`src/rtl/multiplier_radix_taint_track.sv`:
```
// Constant-time radix-2^STEP shift-add multiplier with bitwise taint tracking.
// Signed mode gives the top multiplier bit negative weight on the last step.
module multiplier_radix_taint_track #(
    parameter int WIDTH = 64,
    parameter int STEP  = 2
) (
    input  logic               clk,
    input  logic               rst,
    input  logic               start,
    input  logic               start_t,
    input  logic               signed_mode,
    input  logic               signed_mode_t,
    input  logic [WIDTH-1:0]   multiplier,
    input  logic [WIDTH-1:0]   multiplier_t,
    input  logic [WIDTH-1:0]   multiplicand,
    input  logic [WIDTH-1:0]   multiplicand_t,
    input  logic               product_ack,
    input  logic               product_ack_t,
    output logic               busy,
    output logic               busy_t,
    output logic [2*WIDTH-1:0] product,
    output logic [2*WIDTH-1:0] product_t,
    output logic               productDone,
    output logic               productDone_t
);

    localparam int N  = WIDTH / STEP;
    localparam int CW = $clog2(N + 1);
    localparam int PW = 2 * WIDTH;

    typedef enum logic [1:0] {IDLE, RUN, DONE} state_e;

    state_e          state_q, state_d;
    logic [CW-1:0]   cnt_q, cnt_d;
    logic [PW-1:0]   acc_q, acc_d;
    logic [PW-1:0]   mcd_q, mcd_d;
    logic [WIDTH-1:0] mlr_q, mlr_d;
    logic            sgn_q, sgn_d;
    logic            sgn_t_q, sgn_t_d;
    logic [WIDTH-1:0] opt_q, opt_d;
    logic [PW-1:0]   prod_q, prod_d;
    logic [PW-1:0]   prodt_q, prodt_d;
    logic            ctl_t_q, ctl_t_d;

    logic            last;
    logic [PW-1:0]   sum;
    logic [PW-1:0]   tmask;
    logic [PW-1:0]   opt_ext;
    logic            run_t;

    assign last = (cnt_q == CW'(N - 1));

    always_comb begin
        sum = acc_q;
        for (int j = 0; j < STEP; j++) begin
            if (mlr_q[j]) begin
                if (sgn_q && last && (j == STEP - 1))
                    sum = sum - (mcd_q << j);
                else
                    sum = sum + (mcd_q << j);
            end
        end
    end

    // Taint reaches every product bit at or above the lowest tainted operand bit.
    always_comb begin
        opt_ext = {{WIDTH{1'b0}}, opt_q};
        run_t   = 1'b0;
        tmask   = '0;
        for (int k = 0; k < PW; k++) begin
            run_t    = run_t | opt_ext[k];
            tmask[k] = run_t;
        end
        if ((sgn_q && (|opt_q)) || sgn_t_q)
            tmask = '1;
    end

    always_comb begin
        state_d = state_q;
        cnt_d   = cnt_q;
        acc_d   = acc_q;
        mcd_d   = mcd_q;
        mlr_d   = mlr_q;
        sgn_d   = sgn_q;
        sgn_t_d = sgn_t_q;
        opt_d   = opt_q;
        prod_d  = prod_q;
        prodt_d = prodt_q;
        ctl_t_d = ctl_t_q;
        unique case (state_q)
            IDLE: begin
                if (start) begin
                    state_d = RUN;
                    cnt_d   = '0;
                    acc_d   = '0;
                    mcd_d   = signed_mode
                            ? {{WIDTH{multiplicand[WIDTH-1]}}, multiplicand}
                            : {{WIDTH{1'b0}}, multiplicand};
                    mlr_d   = multiplier;
                    sgn_d   = signed_mode;
                    sgn_t_d = signed_mode_t;
                    opt_d   = multiplier_t | multiplicand_t;
                    ctl_t_d = start_t;
                end
            end
            RUN: begin
                acc_d = sum;
                mcd_d = mcd_q << STEP;
                mlr_d = mlr_q >> STEP;
                cnt_d = cnt_q + CW'(1);
                if (last) begin
                    state_d = DONE;
                    prod_d  = sum;
                    prodt_d = tmask;
                end
            end
            DONE: begin
                if (product_ack) begin
                    state_d = IDLE;
                    ctl_t_d = ctl_t_q | product_ack_t;
                end
            end
            default: state_d = IDLE;
        endcase
    end

    always_ff @(posedge clk or negedge rst) begin
        if (!rst) begin
            state_q <= IDLE;
            cnt_q   <= '0;
            acc_q   <= '0;
            mcd_q   <= '0;
            mlr_q   <= '0;
            sgn_q   <= 1'b0;
            sgn_t_q <= 1'b0;
            opt_q   <= '0;
            prod_q  <= '0;
            prodt_q <= '0;
            ctl_t_q <= 1'b0;
        end else begin
            state_q <= state_d;
            cnt_q   <= cnt_d;
            acc_q   <= acc_d;
            mcd_q   <= mcd_d;
            mlr_q   <= mlr_d;
            sgn_q   <= sgn_d;
            sgn_t_q <= sgn_t_d;
            opt_q   <= opt_d;
            prod_q  <= prod_d;
            prodt_q <= prodt_d;
            ctl_t_q <= ctl_t_d;
        end
    end

    assign busy          = (state_q == RUN);
    assign productDone   = (state_q == DONE);
    assign busy_t        = ctl_t_q;
    assign productDone_t = ctl_t_q;
    assign product       = prod_q;
    assign product_t     = prodt_q;

endmodule

```
`config.mk`:
```
export PLATFORM = asap7
export DESIGN_NAME = multiplier_radix_taint_track
export DESIGN_NICKNAME = d
export VERILOG_FILES = /design/src/rtl/multiplier_radix_taint_track.sv
export SDC_FILE = /design/constraint.sdc
export NUM_CORES = 2
export LEC_CHECK = 0
export BUFFER_PORTS_ARGS = -buffer_cell BUFx2_ASAP7_75t_R
export CELL_PAD_IN_SITES_DETAIL_PLACEMENT = 0
export CELL_PAD_IN_SITES_GLOBAL_PLACEMENT = 1
export CORE_UTILIZATION = 53
export CORNER = TC
export CTS_CLUSTER_DIAMETER = 15
export DETAILED_ROUTE_END_ITERATION = 8
export GPL_TIMING_DRIVEN = 0
export PLACE_DENSITY_LB_ADDON = 0.12
export SLEW_MARGIN = 20
export SYNTH_ARGS = -nofsm -noshare
export SYNTH_HDL_FRONTEND = slang
export SYNTH_SLANG_ARGS = --single-unit
```
`constraint.sdc`:
```
# times in ps, capacitances in fF
create_clock -name clk -period 1510 [get_ports clk]
set_clock_uncertainty 15 [all_clocks]
set_input_delay 151 -clock clk [delete_from_list [all_inputs] [get_ports clk]]
set_output_delay 151 -clock clk [all_outputs]
set_load 2 [all_outputs]
```
==> results.py <==
metrics = {
    "run_status": {
        "status": "completed",
    },
    "sta": {
        "hold_viol_final": 0,
        "finalCritPeriodShare": 0.708,
        "max_clock_freq_ghz": 0.935,
        "setup_viol": 0,
        "tns_ps": 0,
        "period_minus_slack_ps": 1070,
        "slew_violations": 0,
        "rsz0062_at_grt": "false",
        "tightest_slew_ps": 240,
        "slew_headroom": 0.249,
    },
    "die": {
        "rows": 159,
        "die_height_um": 45.1,
        "ioPinCount": 524,
        "die_w_um": 45.1,
        "fp.coreArea_mm2": 0.00185,
        "start_util": 0.532,
        "die_area_mm2": 0.00203,
    },
    "global_routing": {
        "grt_usage": 0.210,
        "grt_max_degree": 73,
        "grt_pass1_wl_mm": 50.4,
        "grt_pass1_vias": 73700,
        "grt_overflow": 0,
    },
    "logic_synthesis": {
        "synth_seq_area_share": 0.226,
        "ys_seq_elements": 587,
        "yosysTopAreaCellShare": 0.226,
        "synthesis.instances": 7913,
        "yosysMostFrequentCell": "NAND2x1",
        "synth_top_cell_by_area": "DFFASRHQNx1",
        "ys_types": 51,
        "avgSynthCellArea_um2": 0.124,
        "post_synth_main_area_contributors": "DFFASRHQNx1 23%, XNOR2x2 7.6%, NAND2x1 5.8%, OA21x2 5.8%, AND2x2 5.5%",
        "synth_ff_type": "DFFASRHQNx1",
        "synth_async_sr_flop_share": 1.00,
        "synth_common_cells": "649 x NAND2x1, 617 x AND2x2, 587 x DFFASRHQNx1, 565 x INVx1, 555 x OA21x2",
        "synth.yosys.warnings": 1,
        "synth_area_um2": 983,
    },
    "final_layout": {
        "n_antenna_cell": 0,
        "nFillCells": 10600,
        "finalNetCount": 9338,
        "area_growth_syn_to_layout_pct": 10.3,
        "drive_above_1_share": 0.425,
        "multi_input_area_um2": 694,
        "seq_area_um2": 223,
        "postLayoutCoreUtil": 0.587,
    },
    "clock_tree": {
        "root_buffer": "BUFx16f",
        "cts_buffers": 38,
        "htreeDepth": 2,
        "clock_sinks": 587,
        "cts-resized-gates": 0,
        "tritoncts": "done",
        "insertion_delay_ps": 102,
        "postCtsSetupRepairBufs": 0,
        "clockBufferDepth": 3,
        "clk_pin_slew_ps": 18,
        "cts.hold.buffers_added": 0,
    },
    "worst_setup_path": {
        "crit_type": "reg -> reg",
        "critPathLaunchType": "flip-flop",
        "critical_path_required_ps": 1573,
        "worstSetupEndpointType": "flip-flop",
        "crit_arrival_ps": 1132,
        "crit_path_max_fanout": 10,
    },
    "flow_run": {
        "cap_violations": 0,
    },
    "route": {
        "viasPerCell": 9.29,
        "vias": 88200,
        "first_pass_iters": 5,
        "routed_wl_mm": 37.4,
        "drc_errors": 0,
        "initialDrtViolationCount": 2055,
        "drtAntennaViolNets": 0,
        "avgRoutedWirePerCell_um": 3.94,
    },
    "place": {
        "portBuffers": 523,
        "dpl.hpwl_mm": 31.2,
        "gp_congestion": 0.764,
    },
    "worst_hold_path": {
        "hp-class": "in -> async",
    },
}
## cells in the final DEF (no fill, tap or decap), types with 34 or more instances in the layout
cell and count:
AND2x2 617, AND3x1 288, AND4x1 309, AND5x1 77, AO21x1 458, AO221x1 78, AO31x2 34, AOI211x1 54
AOI21x1 312, AOI221x1 39, BUFx2 1042, BUFx24 42, DFFASRHQNx1 587, INVx1 564, MAJx2 184, NAND2x1 649
NOR2x1 194, NOR3x1 36, OA211x2 223, OA21x2 555, OA22x2 57, OAI21x1 235, OAI22x1 143, OR2x2 230
OR3x1 307, OR4x1 170, TIEHIx1 587, XNOR2x2 468, XOR2x2 258
## routing by layer
| layer | global-route usage | vias up | wire (µm) |
|---|---|---|---|
| M1 | - | 29800 | - |
| M7 | 0.00936 | - | 198 |
| M2 | 0.438 | 48300 | 11400 |
| M3 | 0.408 | 8506 | 17200 |
| M5 | 0.0876 | 107 | 2580 |
| M6 | 0.000690 | 31 | 113 |
| M4 | 0.0927 | 1534 | 5950 |
## state kept, by name, indices dropped and copies added (netlist names)
| signal | count |
|---|---|
| state_q | 2 |
| mcd_q | 128 |
| busy_t | 1 |
| product | 128 |
| sgn_t_q | 1 |
| mlr_q | 64 |
| cnt_q | 6 |
| product_t | 64 |
| acc_q | 128 |
| opt_q | 64 |
| sgn_q | 1 |
## critical path, cell delays in order, from the launching register on
cell         delay, ps
DFFASRHQNx1         66
BUFx2               45
NOR2x1              22
FAx1                49
OAI21x1             28
AO21x1              44
AO21x2              43
AOI211x1            77
XNOR2x2             55
OA211x2             37
OR2x2               33
OR3x1               37
OR3x1               32
OA211x2             43
OA21x2              37
OA21x2              36
OR3x1               43
OA21x2              32
OA21x2              36
OA211x2             46
OAI21x1             27
AO21x1              29
XNOR2x2             43
AND2x2              24
XNOR2x2             33
OAI22x1             16
## layout make-up
class | count | share of cell area
flip-flops and latches | 587 | 0.205
inverters | 565 | 0.0228
multi-input cells | 6202 | 0.640
clock inverters | 18 | 0.00413
well taps | 398 | 0.0107
repair buffers | 533 | 0.0392
tie cells | 587 | 0.0237
plain buffers | 558 | 0.0387
clock buffers | 49 | 0.0160
## cell families after synthesis
| kind of cell | Yosys count | share of synthesized area |
|---|---|---|
| AND/OR/NAND/NOR | 2947 | 0.278 |
| other | 1 | 0.0000445 |
| flip-flops | 587 | 0.226 |
| AO/OA/AOI/OAI | 2332 | 0.283 |
| buffers and inverters | 1123 | 0.0679 |
| adder cells (fa/ha/maj) | 186 | 0.0250 |
| XOR/XNOR | 737 | 0.120 |
## per-stage QoR
stage | setup WS (ps) | cell area (µm²) | hold WS (ps) | std cells
floorplan | 612 | 1010 | 40.1 | 8499
global placement | 53.2 | 1060 | 41.3 | 9420
detailed placement | 465 | 1060 | 42.0 | 9430
CTS | 457 | 1080 | 18.1 | 9497
global route | 432 | 1080 | 24.3 | 9497
finish | 440 | 1080 | 28.6 | 9497
## worst paths after layout
check | startpoint | endpoint | slack [ps] | cells after the start
setup / recovery | mcd_q[0] | acc_q[127] | 440 | 25
hold / removal | rst | product[78] | 29 | 1
setup reg to reg | mcd_q[0] | acc_q[127] | 440 | 25
hold reg to reg | mlr_q[2] | mlr_q[2] | 41 | 1
max in group asynchronous | rst | mlr_q[12] | 1020 | 6
min in group clk | mlr_q[2] | mlr_q[2] | 41 | 1
Power is left out: the tool's default activity adds up to more than one toggle a clock period on the data nets, which glitch-free logic cannot reach.
